<file path="config.mk">
export PLATFORM = ihp-sg13g2
export DESIGN_NAME = decoder_scan
export DESIGN_NICKNAME = d
export VERILOG_FILES = /design/src/rtl/decoder_scan.sv
export SDC_FILE = /design/constraint.sdc
export NUM_CORES = 1
export LEC_CHECK = 0
export ABC_AREA = 0
export BUFFER_PORTS_ARGS = -buffer_cell sg13g2_buf_2
export CORE_AREA = 20 20 83 86
export CTS_CLUSTER_DIAMETER = 200
export DETAILED_ROUTE_END_ITERATION = 12
export DIE_AREA = 0 0 103 106
export REMOVE_ABC_BUFFERS = 1
export SYNTH_ARGS = -nofsm -noshare
export SYNTH_HDL_FRONTEND = slang
export SYNTH_SLANG_ARGS = --single-unit
</file>
<file path="constraint.sdc">
create_clock -name clk -period 1 [get_ports clk]
set_input_delay 0.1 -clock clk [delete_from_list [all_inputs] [get_ports clk]]
set_output_delay 0.1 -clock clk [all_outputs]
set_load 0.01 [all_outputs]
</file>
<file path="src/rtl/decoder_scan.sv">
// Binary-to-one-hot strobe driver with direct decode and auto-scan modes, all outputs registered.
// Optional macro DECODER_SCAN_BLANK_EN inserts one blank (all-zero) cycle before each new scan position.
module decoder_scan #(
   parameter int SEL_WIDTH = 2,
   parameter int DWELL     = 4
) (
   input  logic                    clk,
   input  logic                    rst_n,
   input  logic                    en,
   input  logic                    mode,
   input  logic [SEL_WIDTH-1:0]    sel,
   output logic [2**SEL_WIDTH-1:0] o,
   output logic [SEL_WIDTH-1:0]    idx,
   output logic                    wrap
);

   localparam int N  = 2**SEL_WIDTH;
   localparam int CW = ($clog2(DWELL+1) > 1) ? $clog2(DWELL+1) : 1;
   localparam logic [CW-1:0] DWELL_C = CW'(DWELL);

   typedef enum logic [1:0] {IDLE, DIRECT, SCAN} state_t;

   state_t               state_q;
   logic [N-1:0]         o_q;
   logic [SEL_WIDTH-1:0] idx_q;
   logic                 wrap_q;
   logic [CW-1:0]        cnt_q;
`ifdef DECODER_SCAN_BLANK_EN
   logic                 blank_q;
`endif

   logic [SEL_WIDTH-1:0] idx_d;
   assign idx_d = idx_q + SEL_WIDTH'(1);

   function automatic logic [N-1:0] onehot(input logic [SEL_WIDTH-1:0] s);
      onehot    = '0;
      onehot[s] = 1'b1;
   endfunction

   always_ff @(posedge clk or negedge rst_n) begin
      if (!rst_n) begin
         state_q <= IDLE;
         o_q     <= '0;
         idx_q   <= '0;
         wrap_q  <= 1'b0;
         cnt_q   <= '0;
`ifdef DECODER_SCAN_BLANK_EN
         blank_q <= 1'b0;
`endif
      end else if (!en) begin
         // idx is kept so a resumed scan continues where it stopped
         state_q <= IDLE;
         o_q     <= '0;
         wrap_q  <= 1'b0;
         cnt_q   <= '0;
`ifdef DECODER_SCAN_BLANK_EN
         blank_q <= 1'b0;
`endif
      end else if (!mode) begin
         state_q <= DIRECT;
         o_q     <= onehot(sel);
         idx_q   <= sel;
         wrap_q  <= 1'b0;
         cnt_q   <= '0;
`ifdef DECODER_SCAN_BLANK_EN
         blank_q <= 1'b0;
`endif
      end else begin
         state_q <= SCAN;
         if (state_q != SCAN) begin
            // entry edge counts as the first dwell cycle of the current idx
            o_q    <= onehot(idx_q);
            cnt_q  <= CW'(1);
            wrap_q <= 1'b0;
`ifdef DECODER_SCAN_BLANK_EN
            blank_q <= 1'b0;
         end else if (blank_q) begin
            idx_q   <= idx_d;
            o_q     <= onehot(idx_d);
            cnt_q   <= CW'(1);
            wrap_q  <= (idx_q == '1);
            blank_q <= 1'b0;
         end else if (cnt_q == DWELL_C) begin
            o_q     <= '0;
            wrap_q  <= 1'b0;
            blank_q <= 1'b1;
`else
         end else if (cnt_q == DWELL_C) begin
            idx_q  <= idx_d;
            o_q    <= onehot(idx_d);
            cnt_q  <= CW'(1);
            wrap_q <= (idx_q == '1);
`endif
         end else begin
            cnt_q  <= cnt_q + CW'(1);
            wrap_q <= 1'b0;
         end
      end
   end

   assign o    = o_q;
   assign idx  = idx_q;
   assign wrap = wrap_q;

endmodule

</file>
==> results of run 1 <==
## worst paths after layout
check,from,end,cells after the start
min,mode,state_q[0]$_DFF_PN0_,2
max in group asynchronous,rst_n,o[2]$_DFFE_PN0P_,2
min in group asynchronous,rst_n,idx[1]$_DFFE_PN0P_,1
min reg2reg,o[1]$_DFFE_PN0P_,o[1]$_DFFE_PN0P_,2
max reg2reg,cnt_q[0]$_DFF_PN0_,idx[0]$_DFFE_PN0P_,4
max,cnt_q[0]$_DFF_PN0_,idx[0]$_DFFE_PN0P_,4
## cells in the final DEF (no fill, tap or decap)
master,netlist,routed
and2_2,1,1
a21oi_1,5,5
buf_1,0,2
or4_1,1,1
inv_1,3,3
xnor2_1,2,2
dfrbpq_1,12,12
o21ai_1,6,6
nor4_1,1,1
nor2_2,2,2
nand2_1,4,4
and3_1,2,2
nor2b_1,3,3
nor2b_2,2,2
buf_2,0,16
and4_1,1,1
nor2_1,3,3
nand2_2,1,1
a22oi_1,4,4
and2_1,3,3
nand3_1,4,4
nand2b_2,2,2
xor2_1,1,1
nand3b_1,1,1
nor3_1,4,4
## power by group
group	switching [mW]	total, mW	internal, mW
Combinational	0.0584	0.114	0.0553
Clock	0.0853	0.145	0.0598
Sequential	0.0194	0.697	0.677
Total	0.163	0.956	0.793
## flip-flops by register name, summed over array words and instances, names as in the netlist
signal   cells
wrap         1
cnt_q        3
idx          2
o            4
state_q      2
## area by class of cell
cell class                      instances  share of cell area
Clock buffer                            3              0.0209
Inverter                                3              0.0125
Multi-Input combinational cell         53               0.414
Sequential cell                        12               0.451
Timing Repair Buffer                   15               0.102
## stage by stage
| stage | worst slack, ns | utilization |
|---|---|---|
| after global routing | 0.0652 | 0.346 |
| after CTS | 0.129 | 0.346 |
| final | 0.130 | 0.346 |
| after floorplan | 0.225 | - |
| after global placement | 0.156 | 0.338 |
| after detailed placement | 0.151 | 0.338 |
## routing by layer
layer | vias up | part of all wire
Metal5 | - | 0
Metal4 | 0 | 0.0052
Metal3 | 4 | 0.41
Metal2 | 235 | 0.58
Metal1 | 286 | -
## cell families after synthesis
kind of cell / after synthesis / synth area share
xor gates and xnor gates: 3 / 0.0380
and+or+nand+nor: 35 / 0.309
buffers and inverters: 3 / 0.0143
DFF: 12 / 0.514
AOI/OAI and AO/OA: 15 / 0.125
## worst register-to-register path: stages, from the launching register on
cell and delay (ns):
dfrbpq_1 0.23, nor2_2 0.08, nand2_1 0.17, nor4_1 0.15
or4_1 0.13
==> impl_metrics.tcl, run 1 <==
set metrics [dict create \
    status "completed" \
    cp_slowest_cell "dfrbpq_1" \
    arrival_ns 0.92 \
    synth_cells 68 \
    total_power_mw 0.956 \
    layout.area.seq_sq_um 588 \
    antenna_cells 0 \
    grt_max_degree 9 \
    wl_metal2_microns 1110 \
    wl_per_cell_microns 22.2 \
    drt_wl_total_microns 1910 \
    clock_latency_ns 0.16 \
    netlist_top_cells_area "dfrbpq_1 51%, o21ai_1 4.8%, a21oi_1 4.0%" \
    num_vias 525 \
    htreeDepth 1 \
    grt_pass1_wl_microns 3150 \
    die_x_microns 103 \
    max_slew_margin 0.932 \
    max_freq_mhz 1150 \
    synth_seq_area_share 0.514 \
    die_y_microns 106 \
    yosys.area.top_type "dfrbpq_1" \
    tap_cells 0 \
    postCtsSetupBuffers 0 \
    slew_viol_final 0 \
    reg2reg_slack_ns 0.13 \
    via_per_inst 6.10 \
    crit_chain "nor2_2, nand2_1, nor4_1, or4_1" \
    antenna_found_initial 0 \
    ir_drop_uv 2750 \
    ys_ff_latch 12 \
    drtAntennaViolNets 0 \
    path_max_fanout 6 \
    setup.worst_path.class "reg -> reg" \
    post_synth.cell_area_avg_sq_um 16.8 \
    skew_ns 0.00127 \
    synth.top_cell.area_share 0.514 \
    powerDensity_mw_per_mm2 733 \
    cts_hold_buf 0 \
    dpl.hpwl_microns 1580 \
    numCtsBuffers 3 \
    placed_area_sq_mm 0.00128 \
    tightest_slew_ns 0.170 \
    multiInputGateArea_sq_um 541 \
    critical_path_buf_inv_count 0 \
    synthFlopType "dfrbpq_1" \
    drv_fanout 0 \
    ctsResizeCount 0 \
    wl_metal4_microns 10 \
    tns_ns 0 \
    top_usage_layer "Metal2" \
    dr.pass1.iters 3 \
    io_buffer_count 12 \
    drive_gt1_frac 0.279 \
    drt_iter0_markers 31 \
    dp.cells 83 \
    yosysMostFrequentCell "dfrbpq_1" \
    rsz0062_at_grt "false" \
    hold_path.class "in -> reg" \
    coreArea_sq_mm 0.00377 \
    grtUsageTotal 0.0261 \
    ctsLongestPathBuffers 2 \
    path_delay_family "simple AND/OR/NAND/NOR gates" \
    rows 16 \
    fin_cells 86 \
    yosys-top-cells-count "12 x dfrbpq_1, 6 x o21ai_1, 5 x a21oi_1" \
    finalNetCount 94 \
    p_leak_nw 160 \
    min_period_ns 0.870 \
    final.period_utilization 0.870 \
    yosys_warnings 1 \
    path_clk_slew_ns 0.06 \
    area_growth_pct 13.9 \
    cts.sinks 12 \
    clock-root-buffer "buf_2" \
    design.die.area_sq_mm 0.0109 \
    cp-start-kind "flip-flop" \
    grt_pass1_vias 547 \
    hold_violations 0 \
    globalplace.congestion 0.468 \
    hold_ws_ns 0.121 \
    setup_viol 0 \
    grtUsagemetal4 0 \
    crit_required_ns 1.05 \
    ios 13 \
    ys_types 23 \
    drc_errors 0 \
    cap_violations 0 \
    stdcell_area_sq_mm 0.00130 \
    globalRoutemetal2Util 0.0685 \
    grt_overflow 0 \
    wl_metal3_microns 793 \
    metal3_usage 0.0402 \
    critPathMaxStageDelay_ns 0.23 \
    fillers 244 \
    crit_path_end_kind "flip-flop" \
    initial_utilization 0.303 \
    syn-cell-area_sq_mm 0.00114 \
    cts_tree "built" \
]
(Power assumes the default switching activity.)
==> inputs of run 2 (changes only) <==
--- a/config.mk
+++ b/config.mk
@@ -7,10 +7,10 @@
 export LEC_CHECK = 0
 export ABC_AREA = 0
 export BUFFER_PORTS_ARGS = -buffer_cell sg13g2_buf_2
-export CORE_AREA = 20 20 83 86
+export CORE_AREA = 24 24 87 90
 export CTS_CLUSTER_DIAMETER = 200
 export DETAILED_ROUTE_END_ITERATION = 12
-export DIE_AREA = 0 0 103 106
+export DIE_AREA = 0 0 111 114
 export REMOVE_ABC_BUFFERS = 1
 export SYNTH_ARGS = -nofsm -noshare
 export SYNTH_HDL_FRONTEND = slang
==> run 2 against run 1 <==
- clock power barely moved
- die area rose by 16%
- highest routed layer unchanged
- count of clock-buffer cells in the layout did not move
- wire length rose by 7.2%
- combinational power barely moved
- design area fell by 0.14%
- clock skew barely moved
- largest power group unchanged
- flip-flop and latch count did not move
- first-iteration DRC count fell by 74%
- power rose by 0.55%
==> impl_metrics.tcl, run 2 (same netlist as run 1, synthesis figures left out) <==
set metrics [dict create \
    hold_ws_ns 0.126 \
    htreeDepth 1 \
    die_x_microns 111 \
    final_cell_mix "15 x buf_2, 12 x dfrbpq_1, 6 x o21ai_1" \
    top_layer "Metal4" \
    layout.area.seq_sq_um 588 \
    rows 16 \
    pwr-share-seq 0.728 \
    worst_slack_ns 0.122 \
    hold_path.class "in -> reg" \
    max_freq_mhz 1140 \
    wl_metal3_microns 1080 \
    rsz0062_at_grt "false" \
    postCtsSetupBuffers 0 \
    clock-root-buffer "buf_2" \
    initial_utilization 0.301 \
    globalplace.congestion 0.493 \
    crit_path_end_kind "flip-flop" \
    largest_reg_flops 4 \
    wl_per_cell_microns 23.8 \
    p_sw_mw 0.169 \
    critical_path_buf_inv_count 0 \
    ir_drop_uv 3530 \
    crit_chain "nor2_2, nand2_1, nor4_1, or4_1" \
    path_clk_slew_ns 0.06 \
    grt_max_degree 9 \
    hold_violations 0 \
    drv_fanout 0 \
    die_y_microns 114 \
    dr.pass1.iters 4 \
    io_buffer_count 12 \
    p_leak_nw 160 \
    setup_viol 0 \
    path_max_fanout 6 \
    clock_latency_ns 0.16 \
    ctsResizeCount 0 \
    max_slew_margin 0.932 \
    cp_slowest_cell "dfrbpq_1" \
    tap_cells 0 \
    dp.cells 83 \
    drt_wl_total_microns 2050 \
    cap_violations 0 \
    p_int_mw 0.792 \
    tightest_slew_ns 0.171 \
    ios 13 \
    coreArea_sq_mm 0.00380 \
    status "completed" \
    path_delay_family "simple AND/OR/NAND/NOR gates" \
    grt_pass1_wl_microns 3300 \
    final.period_utilization 0.878 \
    powerDensity_mw_per_mm2 738 \
    antenna_cells 0 \
    design.die.area_sq_mm 0.0127 \
    fillers 255 \
    crit_required_ns 1.05 \
    area_growth_pct 13.8 \
    wl_metal2_microns 944 \
    fin_cells 86 \
    p_clk_frac 0.154 \
    skew_ns 0.000923 \
    drtAntennaViolNets 0 \
    ctsLongestPathBuffers 2 \
    multiInputGateArea_sq_um 541 \
    via_per_inst 6.41 \
    tns_ns 0 \
    cts_hold_buf 0 \
    critPathMaxStageDelay_ns 0.24 \
    numCtsBuffers 3 \
    antenna_found_initial 0 \
    finalNetCount 94 \
    grtUsageTotal 0.0238 \
    p_sw_frac 0.176 \
    cp-start-kind "flip-flop" \
    slew_viol_final 0 \
    cts_tree "built" \
    min_period_ns 0.878 \
    grt_pass1_vias 578 \
    p_comb_frac 0.118 \
    arrival_ns 0.93 \
    final_common_cell "buf_2" \
    grt_overflow 0 \
    num_vias 551 \
    utilization 0.343 \
    drive_gt1_frac 0.267 \
    drt_iter0_markers 8 \
    cts.sinks 12 \
    wl_metal4_microns 28 \
    post-place-ws_ns 0.154 \
    drc_errors 0 \
    setup.worst_path.class "reg -> reg" \
    dpl.hpwl_microns 1670 \
]
run 2: layout make-up:
type	count	share of cell area
Sequential cell	12	0.451
Multi-Input combinational cell	53	0.415
Timing Repair Buffer	15	0.100
Clock buffer	3	0.0209
Inverter	3	0.0125
run 2: final timing paths:
path,slack (ns),endpoint,start,cells past startpoint
max in group asynchronous,0.59,wrap$_DFF_PN0_,rst_n,2
worst max-delay path,0.12,idx[0]$_DFFE_PN0P_,cnt_q[0]$_DFF_PN0_,4
worst max register to register,0.12,idx[0]$_DFFE_PN0P_,cnt_q[0]$_DFF_PN0_,4
min in group asynchronous,0.17,o[2]$_DFFE_PN0P_,rst_n,1
worst min-delay path,0.13,state_q[0]$_DFF_PN0_,mode,2
worst min register to register,0.30,o[1]$_DFFE_PN0P_,o[1]$_DFFE_PN0P_,2
run 2: power by group through the flow:
stage	clock [mW]	sequential, mW	combinational [mW]
detailed placement	0	0.710	0.115
CTS	0.152	0.699	0.115
floorplan	0	0.711	0.0571
global route	0.166	0.702	0.128
global placement	0	0.710	0.114
finish	0.148	0.699	0.114
run 2: stage by stage:
stage	total power [mW]	area (sq um)
floorplan	0.768	1140
global placement	0.824	1280
detailed placement	0.825	1280
CTS	0.966	1300
global route	0.995	1300
finish	0.961	1300
run 2: layer usage:
metal	GRT usage	vias to the layer above
Metal4	0	0
Metal1	-	287
Metal2	0.0513	258
Metal3	0.0446	6
Metal5	0	-
==> inputs of run 3 (changes only) <==
==> constraint.sdc (replaced) <==
create_clock -name clk -period 0.9 [get_ports clk]
set_input_delay 0.09 -clock clk [delete_from_list [all_inputs] [get_ports clk]]
set_output_delay 0.09 -clock clk [all_outputs]
set_load 0.01 [all_outputs]
==> run 3 against run 2 <==
- largest cell class unchanged
- global-route usage about the same
- wire length down 0.68%
- flip-flop and latch count unchanged
==> impl_metrics.tcl, run 3 (same netlist as run 1, synthesis figures left out) <==
set metrics [dict create \
    fillers 265 \
    largest_reg_flops 4 \
    drtAntennaViolNets 0 \
    globalplace.congestion 0.487 \
    design.die.area_sq_mm 0.0127 \
    grt_max_degree 9 \
    tap_cells 0 \
    wl_per_cell_microns 23.4 \
    min_period_ns 0.837 \
    setup_viol 0 \
    grt_pass1_wl_microns 3330 \
    cts_hold_buf 0 \
    finalNetCount 95 \
    drv_fanout 0 \
    die_x_microns 111 \
    grtUsageTotal 0.0240 \
    cp-start-kind "flip-flop" \
    htreeDepth 1 \
    antenna_found_initial 0 \
    cts_tree "built" \
    path_max_fanout 6 \
    grt_pass1_vias 567 \
    rsz0062_at_grt "false" \
    grt_overflow 0 \
    clock_latency_ns 0.16 \
    final_cell_mix "16 x buf_2, 10 x dfrbpq_1, 6 x o21ai_1" \
    max_slew_margin 0.942 \
    coreArea_sq_mm 0.00380 \
    area_growth_pct 15.2 \
    cap_violations 0 \
    path_clk_slew_ns 0.06 \
    final_common_cell "buf_2" \
    num_vias 545 \
    clock-root-buffer "buf_2" \
    slew_viol_final 0 \
    drc_errors 0 \
    die_y_microns 114 \
    drive_gt1_frac 0.310 \
    numCtsBuffers 3 \
    ir_drop_uv 3070 \
    status "completed" \
    ios 13 \
    drt_wl_total_microns 2040 \
    cts.sinks 12 \
    via_per_inst 6.26 \
    ctsLongestPathBuffers 2 \
    powerDensity_mw_per_mm2 810 \
    final.period_utilization 0.930 \
    initial_utilization 0.301 \
    tightest_slew_ns 0.145 \
    skew_ns 0.00211 \
    dpl.hpwl_microns 1640 \
    dr.pass1.iters 4 \
    rows 16 \
    p_leak_nw 157 \
    setup.worst_path.class "reg -> reg" \
    hold_violations 0 \
    crit_path_end_kind "flip-flop" \
    arrival_ns 0.89 \
    crit_required_ns 0.95 \
    antenna_cells 0 \
    hold_path.class "in -> reg" \
    drt_iter0_markers 40 \
    utilization 0.347 \
    io_buffer_count 12 \
    tns_ns 0 \
    max_freq_mhz 1200 \
]
==> run 3: stage by stage <==
| stage | worst slack (ns) | std cells | total power [mW] | instance area (sq um) | hold WS [ns] |
|---|---|---|---|---|---|
| floorplan | 0.125 | 68 | 0.853 | 1140 | 0.157 |
| global placement | 0.0707 | 84 | 0.916 | 1280 | 0.283 |
| detailed placement | 0.0601 | 84 | 0.917 | 1280 | 0.282 |
| CTS | 0.0355 | 87 | 1.07 | 1310 | 0.107 |
| global route | 0.00427 | 87 | 1.11 | 1320 | 0.118 |
| finish | 0.0632 | 87 | 1.07 | 1320 | 0.110 |
==> run 3: critical path: stages, from the launching register on <==
cell	delay [ns]
dfrbpq_2	0.22
nor2_2	0.08
and2_2	0.15
a21oi_1	0.08
or4_1	0.20
==> run 3: metal layers <==
metal   vias to the layer above  routed length, microns  global-route usage
Metal5                        -                       0                   0
Metal4                        0                      23                   0
Metal3                        6                    1050              0.0435
Metal2                      250                     968              0.0536
Metal1                      289                       -                   -
==> run 3: what timing repair did <==
action | in CTS | in global routing
resized for setup | 0 | 3
setup buffers | 0 | 0
endpoints found under the setup margin | 0 | 2
==> run 3: layout make-up <==
| type | count | area (sq um) | share of cell area |
|---|---|---|---|
| sequential | 12 | 591 | 0.448 |
| multi-input combinational | 53 | 544 | 0.413 |
| timing repair buffer | 16 | 140 | 0.106 |
| clock buffer | 3 | 27.2 | 0.0206 |
| inverter | 3 | 16.3 | 0.0124 |
==> run 3: report_power, final <==
group | total [mW] | switching [mW] | internal [mW]
clock | 0.163 | 0.0964 | 0.0665
combinational | 0.128 | 0.0655 | 0.0620
sequential | 0.777 | 0.0235 | 0.754
total | 1.07 | 0.186 | 0.882
==> run 3: final timing paths <==
path / start / cells after the start / slack [ns] / end
max in group asynchronous: rst_n / 2 / 0.57 / idx[1]$_DFFE_PN0P_
min in group asynchronous: rst_n / 1 / 0.16 / cnt_q[1]$_DFF_PN0_
max: cnt_q[0]$_DFF_PN0_ / 4 / 0.06 / idx[0]$_DFFE_PN0P_
max reg2reg: cnt_q[0]$_DFF_PN0_ / 4 / 0.06 / idx[0]$_DFFE_PN0P_
min reg2reg: o[3]$_DFFE_PN0P_ / 2 / 0.30 / o[3]$_DFFE_PN0P_
min: mode / 2 / 0.11 / state_q[0]$_DFF_PN0_
